### src/rtl/uart_pkg.sv
// Shared types and helpers for the UART transmit path.
// Contents:
//   parity_e      - parity mode encoding (none / odd / even)
//   tx_state_e    - transmitter frame states
//   clks_per_bit  - rounded clock-cycles-per-bit from clock and baud rate
package uart_pkg;

  typedef enum logic [1:0] {
    PAR_NONE = 2'd0,
    PAR_ODD  = 2'd1,
    PAR_EVEN = 2'd2
  } parity_e;

  typedef enum logic [2:0] {
    ST_IDLE,
    ST_START,
    ST_DATA,
    ST_PARITY,
    ST_STOP
  } tx_state_e;

  // Rounded division, so the bit period is as close as possible to 1/baud
  function automatic int clks_per_bit(input int freq, input int baud);
    return (freq + baud / 2) / baud;
  endfunction

endpackage

### src/rtl/uart_tx_fifo_fifo.sv
// Synchronous single-clock FIFO, reusable by both UART directions.
// Ports:
//   clk     in   clock
//   rst     in   synchronous reset, active-high (flushes contents)
//   push    in   write wr_data (ignored while full)
//   wr_data in   WIDTH  word to store
//   pop     in   remove the head word (ignored while empty)
//   rd_data out  WIDTH  head word, valid while not empty
//   full    out  occupancy == DEPTH
//   empty   out  occupancy == 0
//   count   out  $clog2(DEPTH)+1  current occupancy
module sync_fifo #(
  parameter int WIDTH = 8,
  parameter int DEPTH = 16
) (
  input  logic                     clk,
  input  logic                     rst,
  input  logic                     push,
  input  logic [WIDTH-1:0]         wr_data,
  input  logic                     pop,
  output logic [WIDTH-1:0]         rd_data,
  output logic                     full,
  output logic                     empty,
  output logic [$clog2(DEPTH):0]   count
);

  localparam int AW = $clog2(DEPTH);

  logic [WIDTH-1:0] mem [DEPTH];
  logic [AW-1:0]    wr_ptr;
  logic [AW-1:0]    rd_ptr;
  logic [AW:0]      occ;
  logic             do_push;
  logic             do_pop;

  assign full    = (occ == (AW+1)'(DEPTH));
  assign empty   = (occ == '0);
  assign count   = occ;
  assign rd_data = mem[rd_ptr];
  assign do_push = push && !full;
  assign do_pop  = pop && !empty;

  // Storage is not reset: only the pointers decide what is valid.
  always_ff @(posedge clk) begin
    if (do_push) begin
      mem[wr_ptr] <= wr_data;
    end
  end

  // Pointers wrap naturally at DEPTH (power of two); the extra occupancy
  // bit is what tells full apart from empty.
  always_ff @(posedge clk) begin
    if (rst) begin
      wr_ptr <= '0;
      rd_ptr <= '0;
      occ    <= '0;
    end else begin
      if (do_push) begin
        wr_ptr <= wr_ptr + 1'b1;
      end
      if (do_pop) begin
        rd_ptr <= rd_ptr + 1'b1;
      end
      case ({do_push, do_pop})
        2'b10:   occ <= occ + 1'b1;
        2'b01:   occ <= occ - 1'b1;
        default: occ <= occ;
      endcase
    end
  end

endmodule

### src/rtl/uart_tx_fifo.sv
// Parametrised UART transmitter fed by a FIFO with a valid/ready handshake.
// Ports:
//   clk_i    in   clock
//   rst_i    in   synchronous reset, active-high
//   data_i   in   DATA_BITS  word to transmit
//   valid_i  in   producer offers data_i
//   ready_o  out  FIFO can accept a word
//   tx_o     out  serial line, idle high, registered
//   busy_o   out  frame in progress or FIFO non-empty
//   count_o  out  $clog2(FIFO_DEPTH)+1  FIFO occupancy
module uart_tx_fifo
  import uart_pkg::*;
#(
  parameter int FREQ       = 27_000_000,
  parameter int BAUD       = 115200,
  parameter int DATA_BITS  = 8,
  parameter int PARITY     = 0,
  parameter int STOP_BITS  = 1,
  parameter int FIFO_DEPTH = 16
) (
  input  logic                          clk_i,
  input  logic                          rst_i,
  input  logic [DATA_BITS-1:0]          data_i,
  input  logic                          valid_i,
  output logic                          ready_o,
  output logic                          tx_o,
  output logic                          busy_o,
  output logic [$clog2(FIFO_DEPTH):0]   count_o
);

  localparam int      CPB   = clks_per_bit(FREQ, BAUD);
  localparam int      CW    = (CPB > 2) ? $clog2(CPB) : 1;
  localparam parity_e PMODE = parity_e'(PARITY);

  if (CPB < 2) begin : g_bad_cpb
    $error("uart_tx_fifo: CLKS_PER_BIT must be at least 2");
  end
  if (DATA_BITS < 5 || DATA_BITS > 8) begin : g_bad_data_bits
    $error("uart_tx_fifo: DATA_BITS must be 5..8");
  end
  if (PARITY < 0 || PARITY > 2) begin : g_bad_parity
    $error("uart_tx_fifo: PARITY must be 0, 1 or 2");
  end
  if (STOP_BITS != 1 && STOP_BITS != 2) begin : g_bad_stop_bits
    $error("uart_tx_fifo: STOP_BITS must be 1 or 2");
  end
  if (FIFO_DEPTH < 2 || (FIFO_DEPTH & (FIFO_DEPTH - 1)) != 0) begin : g_bad_depth
    $error("uart_tx_fifo: FIFO_DEPTH must be a power of two, at least 2");
  end

  tx_state_e              state, state_next;
  logic [CW-1:0]          baud_cnt, baud_next;
  logic [2:0]             bit_idx, idx_next;
  logic [DATA_BITS-1:0]   shreg, shreg_next;
  logic                   par_q, par_next;
  logic                   tx_q, tx_next;
  logic                   pop;
  logic                   bit_end;
  logic                   fifo_full;
  logic                   fifo_empty;
  logic [DATA_BITS-1:0]   fifo_head;
  logic [$clog2(FIFO_DEPTH):0] fifo_count;

  sync_fifo #(
    .WIDTH (DATA_BITS),
    .DEPTH (FIFO_DEPTH)
  ) u_fifo (
    .clk     (clk_i),
    .rst     (rst_i),
    .push    (valid_i),
    .wr_data (data_i),
    .pop     (pop),
    .rd_data (fifo_head),
    .full    (fifo_full),
    .empty   (fifo_empty),
    .count   (fifo_count)
  );

  assign ready_o = !fifo_full;
  assign count_o = fifo_count;
  assign tx_o    = tx_q;
  assign busy_o  = (state != ST_IDLE) || !fifo_empty;
  assign bit_end = (baud_cnt == CW'(CPB - 1));

  always_ff @(posedge clk_i) begin
    if (rst_i) begin
      state    <= ST_IDLE;
      baud_cnt <= '0;
      bit_idx  <= '0;
      shreg    <= '0;
      par_q    <= 1'b0;
      tx_q     <= 1'b1;
    end else begin
      state    <= state_next;
      baud_cnt <= baud_next;
      bit_idx  <= idx_next;
      shreg    <= shreg_next;
      par_q    <= par_next;
      tx_q     <= tx_next;
    end
  end

  // tx_next is always the line level of the bit that starts after the edge,
  // which keeps tx_o a plain register. Loading a word also precomputes its
  // parity bit; the final stop cycle may reload directly for back-to-back frames.
  always_comb begin
    state_next = state;
    baud_next  = bit_end ? '0 : baud_cnt + 1'b1;
    idx_next   = bit_idx;
    shreg_next = shreg;
    par_next   = par_q;
    tx_next    = tx_q;
    pop        = 1'b0;

    case (state)
      ST_IDLE: begin
        baud_next = '0;
        tx_next   = 1'b1;
        if (!fifo_empty) begin
          pop        = 1'b1;
          shreg_next = fifo_head;
          par_next   = (^fifo_head) ^ (PMODE == PAR_ODD);
          idx_next   = '0;
          tx_next    = 1'b0;
          state_next = ST_START;
        end
      end
      ST_START: begin
        if (bit_end) begin
          idx_next   = '0;
          tx_next    = shreg[0];
          state_next = ST_DATA;
        end
      end
      ST_DATA: begin
        if (bit_end) begin
          if (bit_idx == 3'(DATA_BITS - 1)) begin
            idx_next = '0;
            if (PMODE != PAR_NONE) begin
              tx_next    = par_q;
              state_next = ST_PARITY;
            end else begin
              tx_next    = 1'b1;
              state_next = ST_STOP;
            end
          end else begin
            idx_next   = bit_idx + 3'd1;
            shreg_next = shreg >> 1;
            tx_next    = shreg[1];
          end
        end
      end
      ST_PARITY: begin
        if (bit_end) begin
          idx_next   = '0;
          tx_next    = 1'b1;
          state_next = ST_STOP;
        end
      end
      ST_STOP: begin
        tx_next = 1'b1;
        if (bit_end) begin
          if (bit_idx == 3'(STOP_BITS - 1)) begin
            idx_next = '0;
            if (!fifo_empty) begin
              pop        = 1'b1;
              shreg_next = fifo_head;
              par_next   = (^fifo_head) ^ (PMODE == PAR_ODD);
              tx_next    = 1'b0;
              state_next = ST_START;
            end else begin
              state_next = ST_IDLE;
            end
          end else begin
            idx_next = bit_idx + 3'd1;
          end
        end
      end
      default: begin
        tx_next    = 1'b1;
        state_next = ST_IDLE;
      end
    endcase
  end

endmodule

### config.mk
export PLATFORM = ihp-sg13g2
export DESIGN_NAME = uart_tx_fifo
export DESIGN_NICKNAME = d
export VERILOG_FILES = /design/src/rtl/uart_pkg.sv /design/src/rtl/uart_tx_fifo_fifo.sv /design/src/rtl/uart_tx_fifo.sv
export SDC_FILE = /design/constraint.sdc
export NUM_CORES = 1
export LEC_CHECK = 0
export BUFFER_PORTS_ARGS = -buffer_cell sg13g2_buf_2
export CELL_PAD_IN_SITES_DETAIL_PLACEMENT = 1
export CELL_PAD_IN_SITES_GLOBAL_PLACEMENT = 1
export CORE_ASPECT_RATIO = 1.75
export CORE_MARGIN = 22
export CORE_UTILIZATION = 30
export DETAILED_ROUTE_END_ITERATION = 10
export GPL_TIMING_DRIVEN = 0
export PLACE_DENSITY_LB_ADDON = 0.1
export SETUP_SLACK_MARGIN = 0.15
export SYNTH_ARGS = -nofsm -noshare
export SYNTH_HDL_FRONTEND = slang
export SYNTH_SLANG_ARGS = --single-unit
### constraint.sdc
create_clock -name clk_i -period 1.25 [get_ports clk_i]
set_input_delay 0.0625 -clock clk_i [delete_from_list [all_inputs] [get_ports clk_i]]
set_output_delay 0.0625 -clock clk_i [all_outputs]
set_load 0.01 [all_outputs]
==> results.md, run 1 <==
- The I/O pin count is 19.
- sg13g2_dfrbpq_1 takes more of the synthesized area than any other cell.
- TritonCTS built the clock tree.
- After synthesis, the largest area contributor takes up 54.5% of total cell area.
- The worst-skew pair later-pin latency is 300 ps.
- The maximum ir drop on the vdd rail is roughly 0.0080 V.
- The max-capacitance violation count is 0.
- The utilization after layout is about two fifths.
- The number of distinct library cell variants in the gate-level netlist after synthesis is 36.
- The area taken by flip-flops and latches is around 8200 sq um.
- The number of tap instances is 0.
- The most critical setup path has its endpoint at bit_idx[2].
- The count of nets left with antenna violations after detail routing is 0.
- The region available for standard cell placement spans 50000 sq um.
- The number of max-fanout violations in the final report came to 1.
- By startpoint and endpoint, the worst setup path is classified as register to register.
- At the worst endpoint, the arrival time is around 1600 ps.
- Synthesis inferred 168 register bits.
- The placed wire-length estimate is 25700 um.
- The critical path contains buffers and inverters numbering 4 combined.
- The number of search-and-repair iterations in the first detailed-routing pass is 4.
- The cell family contributing the most delay on the critical path is simple AND/OR/NAND/NOR gates.
- The DRC violations left is 0.
- The depth of the critical timing path with buffers and inverters included is 10.
- The initial antenna violation count came to 0.
- Power spread over the standard cell area amounts to slightly below 1000 nW/um^2.
- The initial standard-cell utilization of the core is 30.2%.
- The chip width is roughly 210 um.
- The synthesized netlist devotes a little under a tenth of its cell area to simple gates.
- No sink is reached through more buffers than the 3 on the longest clock path.
- Headroom to the max-slew limit came out at 88.1%.
- The final hold violation count is 0.
- The sequential fraction of the synthesis area is 54.5%.
- The clock root buffer is sg13g2_buf_16.
- The final-report setup violation count is ~150.
- The path type of the worst min-delay path is primary input to register.
- The main combinational cell family by area after synthesis is multiplexers.
- The top fanout value on the critical path is 5.
- The overall via count from detail_route is a little under 6k.
- The multiplexer share of the synthesized area is 24.4%.
- The parity-gate share of the synthesized area counting xor and xnor cells is 1.73%.
- The number of global-route vias before repair is 6222.
- The largest net degree at the start of global routing is 17.
- The area growth from synthesis to layout is 35.8%.
- The remaining global-route overflow is 0.
- Input and output buffers added on the ports amount to 9.
- The worst-case setup margin in the final layout is -201 ps.
- Power comes to 20300 uW.
- The H-tree level count is 5.
- Based on the critical path, the design can be clocked at up to 0.689 GHz.
- The max-slew violation count is 0.
- For this run, the number of Yosys warnings is 1.
- Once layout is complete, the cells apart from fillers number ~1k.
- Measured in cells, the most critical reg-to-reg path has a length of 10.
- The vias per cell is 5.81.
- The top cell types in the final layout, fill and taps aside, are 168 x sg13g2_tiehi, 158 x sg13g2_dfrbpq_1, 146 x sg13g2_mux2_1.
- The startpoint identified for the worst register-to-register timing path is baud_cnt[1].
- The routed wire length is approximately 36000 um.
- STA classifies the critical path startpoint as a register.
- The analysis attributes to cell leakage a power of 1.93 uW.
- On the worst path, the slowest cell contributes a delay of 210 ps.
- The critical register-to-register path endpoint is bit_idx[2].
- The total die area is between 70000 and 80000 sq um.
- After synthesis, the mean cell area works out to 22.8 sq um.
- The fraction of layout instances using a drive strength above 1 is 19.0%.
- The most frequent cell on the critical path is sg13g2_buf_2.
- The checks that failed: fanout limit, setup timing.
- The run finished, with violations left.
- On the final layout, the worst clock skew is about 12 ps.
- The number of buffers created by CTS is 49.
- In the post-synthesis netlist, the biggest area contributors are sg13g2_dfrbpq_1 55%, sg13g2_mux2_1 18%, sg13g2_mux4_1 6.8%.
- Traced cell by cell, the critical path runs through nand2b_2, buf_2, nor4_2, buf_2, buf_8, a21o_1, a22oi_1, buf_2, or4_1, a21oi_2.
- The register-to-register path setup slack is -200 ps.
- At the end of routability-driven placement, the weighted congestion stood at 0.466.
- The transition time at the pin with the least slew margin is 298 ps.
- Dividing the detail-routed wire length by the instance count gives 35.9 um.
- The netlist area before placement is 15100 sq um.
- The wire length of the first global-routing pass is a little over 50000 um.
- The most used flip-flop cell after synthesis is sg13g2_dfrbpq_1.
- The fraction of the mapped netlist area in compound gates is 4.59%.
- STA puts the critical path data required time at roughly 1400 ps.
- The count of placed standard cells including taps is 868.
- Clock-pin slew was measured on the worst setup and hold paths at ~20 ps.
- The number of sinks driven by the clock tree is roughly 170.
- The die is approximately 340 um tall.
- The number of diodes added for antenna fixing is 0.
- Setup repair after global routing could not meet its margin everywhere.
- In this run, the number of DRC markers left after iteration 0 of detailed routing was 268.
- The multi-input combinational cells in the finished layout cover a total of 6190 sq um.
- The minimum clock period after layout is around 1500 ps.
- STA classifies the critical path endpoint as a register.
- The origin of the worst setup path is baud_cnt[1].
- The final layout net count is about 1k.
- The filler cells instantiated in the layout total 3229.
- In this run, post-CTS hold repair placed 0 buffers.
- The cell with the largest stage delay on the worst path is sg13g2_or4_1.
- Final hold analysis gives a worst-case slack of 64.9 ps.
- Dividing the final minimum period by the clock period gives 116%.
- The cell count after synthesis is 663.
- The library cell used most frequently in the layout, excluding fill and tap cells, is sg13g2_tiehi.
- Row generation in the floorplan step produced 78 rows.
- The global-route total usage across every layer is 6.71%.
-- worst reg2reg max path: cells and delay by family, from the launching register on --
family	cells	stage delay [ps]
DFF	1	180
buffers and inverters	4	430
AOI/OAI and AO/OA	3	260
and+or+nand+nor	3	470
-- how the worst min path moves through the flow --
stage / startpoint / endpoint / slack (ps) / depth (start not counted)
detailed placement: shreg[7] / shreg[7] / 290 / 2
global placement: shreg[7] / shreg[7] / 280 / 2
global route: data_i[7] / u_fifo.mem[2][7] / 40 / 2
finish: data_i[0] / u_fifo.mem[7][0] / 60 / 2
floorplan: tx_o / tx_o / 240 / 0
CTS: data_i[5] / u_fifo.mem[6][5] / 40 / 2
-- repair_timing --
action / in CTS / in global routing
pin swaps: 21 / 15
gates cloned: 0 / 0
setup endpoints to repair: 168 / 170
resized for setup: 126 / 18
setup buffers: 47 / 27
-- power breakdown --
part           total, uW  switching [uW]  internal (uW)
registers           8500             268           8230
clock network       7860            2150           5710
logic               3980            1710           2270
total              20300            4130          16200
-- final cells by class --
type	count	share of cell area [%]
Sequential cell	168	40.2
Multi-Input combinational cell	418	30.2
Clock buffer	51	10.9
Timing Repair Buffer	112	7.00
Tie cell	168	5.94
Buffer	64	5.20
Inverter	12	0.327
Clock inverter	8	0.212
-- per-stage QoR --
| stage | TNS, ps | instance area [sq um] | setup WS (ps) |
|---|---|---|---|
| floorplan | 0 | 16400 | 14.7 |
| global placement | -17150 | 16500 | -547 |
| detailed placement | -36700 | 16700 | -942 |
| CTS | -9880 | 20100 | -164 |
| global route | -24260 | 20500 | -306 |
| finish | -8600 | 20500 | -201 |
-- cells in the mapped netlist (5+ instances only) --
library cell     number
sg13g2_a21oi_1       23
sg13g2_a221oi_1       6
sg13g2_and2_1        10
sg13g2_buf_1         29
sg13g2_buf_2         12
sg13g2_buf_4         15
sg13g2_buf_8          7
sg13g2_dfrbpq_1     168
sg13g2_inv_1         11
sg13g2_mux2_1       146
sg13g2_mux4_1        27
sg13g2_nand2_1       30
sg13g2_nand2b_1      16
sg13g2_nand3_1       18
sg13g2_nor2_1        38
sg13g2_nor2b_1        7
sg13g2_nor3_1        10
sg13g2_nor4_1         5
sg13g2_o21ai_1       27
sg13g2_or2_1          6
sg13g2_xnor2_1        9
sg13g2_xor2_1         9
-- routing by layer --
| layer | wire, um | global-route usage (%) | share of wire, % | vias up |
|---|---|---|---|---|
| Metal1 | - | - | - | 3025 |
| Metal2 | 22300 | 19.2 | 62 | 2713 |
| Metal3 | 12600 | 8.62 | 35 | 82 |
| Metal4 | 1030 | 0.187 | 2.9 | 0 |
| Metal5 | 0 | 0 | 0 | - |
-- sequential cells by signal (all words and copies together) (netlist names), named ones only --
name,count
shreg,8
state,3
baud_cnt,8
u_fifo.mem,128
u_fifo.count,5
tx_o,1
bit_idx,3
u_fifo.rd_ptr,4
u_fifo.wr_ptr,4
-- kinds of logic (layout without fill, tap and decap cells) --
family | count (synthesis) | after routing
xor gates and xnor gates | 18 | 18
and+or+nand+nor | 159 | 159
muxes | 173 | 173
DFF | 168 | 168
AOI/OAI and AO/OA | 68 | 68
other | 1 | 168
buffers and inverters | 76 | 247
Note: power is estimated with default switching activity, not from simulation.
==> run 2, diff against run 1 <==
- clock period: 1.25 -> 1.7 ns (I/O delays scaled with it)
==> results.md, run 2 (synthesized netlist as in run 1, its figures left out) <==
- The endpoint arrival time on the critical path is 1730 ps.
- For this floorplan the total number of well-tap instances is 0.
- The launching point of the worst reg2reg path is baud_cnt[1].
- The first TritonRoute pass finished after 4 iterations.
- The number of hold buffers added after CTS was 0.
- The power spent charging and discharging nets is 2980 uW.
- During placement, the flow inserted port buffers numbering 9.
- The final hold violation count was 0.
- The maximum clock path buffer count is 3.
- The synthesis-to-finish area growth is 29.6%.
- In the layout the commonest cells are 168 x sg13g2_tiehi, 163 x sg13g2_dfrbpq_1, 146 x sg13g2_mux2_1.
- The internal power is 11500 uW.
- The transition time at the pin with the least slew margin is ~300 ps.
- The max-slew violation count came to 0.
- Dividing the detail-routed via count by the number of cells gives 6.01.
- The clock transition at the registers of the reported paths is 20 ps.
- The fraction of layout instances using a drive strength above 1 is 15.3%.
- The filler cells instantiated in the layout total between 3k and 4k.
- The worst hold path begins at rst_i.
- The clock network accounts for 39.9% of the total power.
- The number of sinks driven by the clock tree is between 150 and 200.
- The wire-length estimate of the detail-placed layout is around 27000 um.
- The violation count after the first detailed-routing iteration is 299.
- The number of buffers and inverters on the critical path is 15.
- The initial antenna violation count was 0.
- Broken down by cell family, the worst path's largest delay share belongs to buffers and inverters.
- The leakage component of the power is 1.97 uW.
- The share of total power dissipated in combinational logic is 17.0%.
- For this run, the total global-route usage over all layers was measured as under 10%.
- The repair_antennas step left the layout with diodes totalling 0.
- Of the total power, the share spent switching nets is 20.5%.
- The number of max-fanout violations in the final report came to 1.
- The number of global-route vias before repair was ~6k.
- The largest net degree at the start of global routing is 17.
- The H-tree was split into 5 levels.
- Setup repair after global routing could not meet its margin everywhere.
- The endpoint type of the worst setup path is a register.
- In the final layout, the registers with the most flip-flops are u_fifo.mem x128, baud_cnt x8, shreg x8.
- The final-report setup violation count is 0.
- Timing would allow up to ~0.64 GHz.
- The cell row count is 78.
- The worst-skew pair later-pin latency is 300 ps.
- The setup skew after layout is 7.91 ps.
- Counting instances, the worst hold path has a depth of 2.
- The run finished, with violations left.
- The routed length on Metal2 is between 20000 and 25000 um.
- The minimum clock period after layout is 1570 ps.
- The die height is 341 um.
- After detailed routing, the average wire length per cell comes to 38.1 um.
- Max-cap violations in this run came to 0.
- The type of origin of the critical path is a register.
- In the final layout, the multi-input gates occupy 6100 sq um.
- The min-delay analysis places its worst path in the category primary input to register.
- Setup total negative slack on the finished layout was measured at 0 ps.
- The total die area is 72800 sq um.
- The I/O pin count is 19.
- The critical setup path kind is register to register.
- Across all register-to-register paths, the minimum setup slack is around 130 ps.
- The cell with the largest stage delay on the worst path is sg13g2_dfrbpq_2.
- Ranked by flip-flop count, first place goes to u_fifo.mem.
- Routability-driven placement finished with a final weighted congestion of 0.460.
- Along the worst path, the maximum fanout reaches 4.
- The number of buffers created by CTS is 49.
- After detailed routing, the Metal4 layer carries roughly 1500 um of wire.
- The count of placed standard cells including taps is 868.
- The first global-routing pass estimated 52400 um of wire.
- The register with the most flip-flops in the layout has about 130 of them.
- The library cell used most frequently in the layout, excluding fill and tap cells, is sg13g2_tiehi.
- Of the total power, registers draw 43.1%.
- Dividing total power by cell area gives a power density of 742 nW/um^2.
- The critical path goes through nand2b_2, buf_1, buf_1, buf_1, buf_1, buf_1, buf_1, buf_1, buf_1, buf_1, buf_1, buf_1, buf_1, buf_1, buf_1, buf_1, a21oi_1.
- At the end of the flow, the number of nets in the layout was 965.
- Headroom to the max-slew limit came out at about nine tenths.
- The post-placement worst setup slack is -558 ps.
- The CTS tree is built.
- After detailed routing, the total wire length is 36600 um.
- Once detail routing completed, the nets flagged for antenna violations numbered 0.
- The wire length on Metal3 is 12400 um.
- The area taken by flip-flops and latches is 8240 sq um.
- The checks that failed: fanout limit.
- The overall via count from detail_route is 5770.
- The required arrival time at the worst endpoint is 1860 ps.
- In the routed design, unresolved DRC markers number 0.
- The initial standard-cell utilization of the core is 30.2%.
- The chip width is around 210 um.
- In this design, the critical path's most frequently occurring cell is sg13g2_buf_1.
- The number of cells on the worst reg-to-reg path is 17.
- The worst-case setup margin in the final layout is 132 ps.
- The hold-critical path endpoint is shreg[1].
- The non-filler instance count after layout is 960.
- The cell sitting at the root of the clock tree is a sg13g2_buf_16.
- The period utilization is 92.2%.
- The placeable core region is around 50000 sq um.
- VDD sags by at most 0.00689 V.
- The worst stage delay on the critical path is ~190 ps.
- The worst register-to-register path ends at baud_cnt[1].
- For this run the aggregate overflow at the end of global routing stands at 0.
run 2: layout make-up:
cell class / instances / share of cell area (%)
flip-flops and latches: 168 / 42.1
multi-input cells: 418 / 31.2
clock buffers: 49 / 11.4
tie cells: 168 / 6.23
plain buffers: 64 / 4.68
repair buffers: 73 / 3.92
inverters: 12 / 0.343
clock inverters: 8 / 0.222
run 2: per-stage QoR:
step           hold WS (ps)  utilization, %  cell area [sq um]  total power (uW)
2_1_floorplan           260               -              16300              7730
4_1_cts                57.7            38.3              19100             14400
3_5_place_dp            287            33.2              16600              8420
3_3_place_gp            279            32.8              16400              8280
6_report               96.3            39.2              19600             14500
5_1_grt                65.5            39.2              19600             15000
run 2: how the worst max path moves through the flow:
stage                            from     endpoint  slack, ps  depth (start not counted)
after global routing      baud_cnt[1]  baud_cnt[1]         10                         17
after floorplan              register     shreg[4]        400                          7
after global placement       register     shreg[1]        -40                          7
after detailed placement     register     shreg[5]       -560                          9
after CTS                    register     shreg[5]        150                          9
final                     baud_cnt[1]  baud_cnt[1]        130                         17
run 2: layer usage:
layer   vias to the layer above  share of wire, %  GRT usage [%]
Metal1                     2934                 -              -
Metal2                     2725                62           20.1
Metal3                      111                34           8.49
Metal4                        0               4.2          0.145
Metal5                        -                 0              0
run 2: worst reg2reg max path, delay by kind of cell, from the launching register on:
kind	cells	stage delay, ps
and+or+nand+nor	1	120
AOI/OAI and AO/OA	1	70
buffers and inverters	15	1050
DFF	1	190
run 2: power by group through the flow:
stage	Clock, uW	Combinational, uW	Sequential, uW
detailed placement	0	2120	6290
global placement	0	2010	6270
finish	5790	2470	6250
global route	6040	2670	6300
CTS	5850	2240	6260
floorplan	0	1500	6230
run 2: what timing repair did:
action / 4_1_cts / 5_1_grt
resized for setup: 48 / 35
endpoints found under the hold margin: 0 / 0
pin swaps: 4 / 12
setup endpoints to repair: 33 / 94
setup buffers: 4 / 31
==> run 3, diff against run 2 <==
- clock period: 1.7 -> 1.54 ns (I/O delays scaled with it)
==> results.md, run 3 (synthesized netlist as in run 1, its figures left out) <==
- The chip width is about 210 um.
- The routed layout has just under 6k vias.
- The routed wire length is 36900 um.
- The required arrival time at the worst endpoint is around 1700 ps.
- Across all setup checks in the final design, the least slack found is between 70 and 80 ps.
- The number of buffers created by CTS is 49.
- The final hold violation count is 0.
- The clock drives 168 sinks.
- The H-tree level count is 5.
- The detailed router finished its first iteration with 248 violations.
- The worst setup path is launched from a register.
- After layout, the minimum clock period comes to 1470 ps.
- Once layout is complete, the utilization of the core stands at about two fifths.
- The checks that failed: fanout limit.
- The top fanout value on the critical path is 3.
- Measured against its own limit, the worst slew margin works out to 88.7%.
- The flip-flop count of the largest register, all copies and words added is approximately 130.
- CTS placed an instance of sg13g2_buf_16 at the clock tree root.
- For this floorplan the total number of well-tap instances is 0.
- The run finished, with violations left.
- Measured in cells, the most critical reg-to-reg path has a length of 17.
- The endpoint arrival time on the critical path is 1640 ps.
- The final-report setup violation count is 0.
- The period utilization is 95.1%.
- The initial antenna violation count was 0.
- The worst-skew pair later-pin latency is 300 ps.
- The repair_antennas step left the layout with diodes totalling 0.
- The max-slew violation count came to 0.
- The setup skew after layout is 11.3 ps.
- The cell row count is 78.
- At the pin with the least slew margin, the transition time is 284 ps.
- The vias per cell is 5.88.
- The max-capacitance violation count is 0.
- Input and output buffers added on the ports amount to 9.
- The fraction of layout instances using a drive strength above 1 is between 10% and 20%.
- Entering global routing, the biggest net connects 17 pins.
- The routed wire length per instance is 37.4 um.
- Leaving out fill and tap cells, the most frequent cell in the layout is sg13g2_tiehi.
- The die is 341 um tall.
- The final layout contains 991 nets.
- The maximum clock path buffer count is 3.
- In this run the critical register-to-register path is captured at baud_cnt[1].
- The placed wire-length estimate is ~27000 um.
- The remaining global-route overflow is 0.
- The synthesis-to-finish area growth is 33.6%.
- The largest register by flop count is u_fifo.mem.
- The worst hold slack after final layout is 83.9 ps.
- The post-layout total power is 16500 uW.
- The first global-routing pass estimated about 53000 um of wire.
- The placeable core region is 50000 sq um.
- For this configuration, the core starts out at a cell density of 30.2%.
- In the layout the commonest cells are 168 x sg13g2_tiehi, 157 x sg13g2_dfrbpq_1, 146 x sg13g2_mux2_1.
- Setup repair after global routing could not meet its margin everywhere.
- The setup path with the least slack is of type register to register.
- The register-to-register path setup slack is about 75 ps.
- The number of search-and-repair iterations in the first detailed-routing pass is 4.
- Pin placement for this block handled 19 I/O pins.
- After detailed routing, the number of remaining DRC violations is 0.
- In this run the static leakage power is 1.94 uW.
- The tightest min-delay check is of the primary input to register type.
- The floorplan step defined a die boundary enclosing 72800 sq um.
- The number of global-route vias before repair is 6268.
- The startpoint identified for the worst register-to-register timing path is baud_cnt[1].
- Counting the fill cells in the layout gives approximately 3.2k.
- Based on the critical path, the design can be clocked at up to 0.683 GHz.
- The global placer's final weighted congestion is 0.460.
- In this run the remaining antenna-violating nets after routing total 0.
- The endpoint type of the worst setup path is a register.
- The largest registers in the layout are u_fifo.mem x128, baud_cnt x8, shreg x8.
- The number of max-fanout violations in the final report is 1.
- The post-placement worst setup slack is -718 ps.
- Tracing the worst setup path back leads to its startpoint at baud_cnt[1].
- Global routing used 6.97% of the available tracks.
- The end point of the critical path is baud_cnt[1].
- The clock transition at the registers of the reported paths is about 20 ps.
- The CTS tree is built.
- The worst-case IR drop observed on VDD is 0.00732 V.
- For this design the ratio of total power to cell area is about 820 nW/um^2.
- The hold buffer count at CTS is 0.
-- run 3: how the worst min path moves through the flow --
stage | startpoint | endpoint | slack, ps | cells past startpoint
floorplan | tx_o | tx_o | 250 | 0
global placement | shreg[3] | shreg[3] | 280 | 2
detailed placement | shreg[5] | shreg[5] | 290 | 2
CTS | data_i[6] | u_fifo.mem[6][6] | 50 | 2
global route | data_i[7] | u_fifo.mem[5][7] | 40 | 2
finish | data_i[7] | u_fifo.mem[5][7] | 80 | 2
-- run 3: timing repair --
| item | CTS | global route |
|---|---|---|
| setup buffers | 44 | 17 |
| endpoints found under the setup margin | 163 | 157 |
| pin swaps | 21 | 12 |
| resized for setup | 99 | 37 |
-- run 3: per-stage QoR --
stage	instance area (sq um)	instances	setup TNS, ps
floorplan	16300	830	0
global placement	16400	839	-1140
detailed placement	16600	868	-9390
CTS	19800	969	0
global route	20200	986	-38.5
finish	20200	986	0
-- run 3: report_power, final --
part / total (uW) / internal [uW] / switching, uW
registers: 6910 / 6680 / 226
logic: 3180 / 1810 / 1380
clock network: 6390 / 4620 / 1760
-- run 3: worst max-delay path, cell delays in order, from the launching register on --
cell and delay, ps:
sg13g2_dfrbpq_2 180, sg13g2_nand2b_2 120, sg13g2_buf_1 80, sg13g2_buf_1 60, sg13g2_buf_1 60, sg13g2_buf_1 60, sg13g2_buf_1 60, sg13g2_buf_1 60
sg13g2_buf_1 60, sg13g2_buf_1 60, sg13g2_buf_1 60, sg13g2_buf_1 70, sg13g2_buf_1 70, sg13g2_buf_1 60, sg13g2_buf_2 70, sg13g2_buf_2 70
sg13g2_buf_2 80, sg13g2_a21oi_2 60
-- run 3: metal layers --
| metal | up-vias | global-route usage (%) | wire length (um) |
|---|---|---|---|
| Metal1 | 2986 | - | - |
| Metal2 | 2698 | 20.2 | 22900 |
| Metal3 | 113 | 8.65 | 12400 |
| Metal4 | 0 | 0.290 | 1510 |
| Metal5 | - | 0 | 0 |
-- run 3: final cells by class --
class | instances | area [sq um] | share of cell area (%)
Clock buffer | 49 | 2220 | 11.0
Timing Repair Buffer | 99 | 1230 | 6.09
Multi-Input combinational cell | 418 | 6170 | 30.6
Buffer | 64 | 974 | 4.83
Inverter | 12 | 67.1 | 0.333
Sequential cell | 168 | 8250 | 40.9
Clock inverter | 8 | 43.5 | 0.216
Tie cell | 168 | 1220 | 6.04
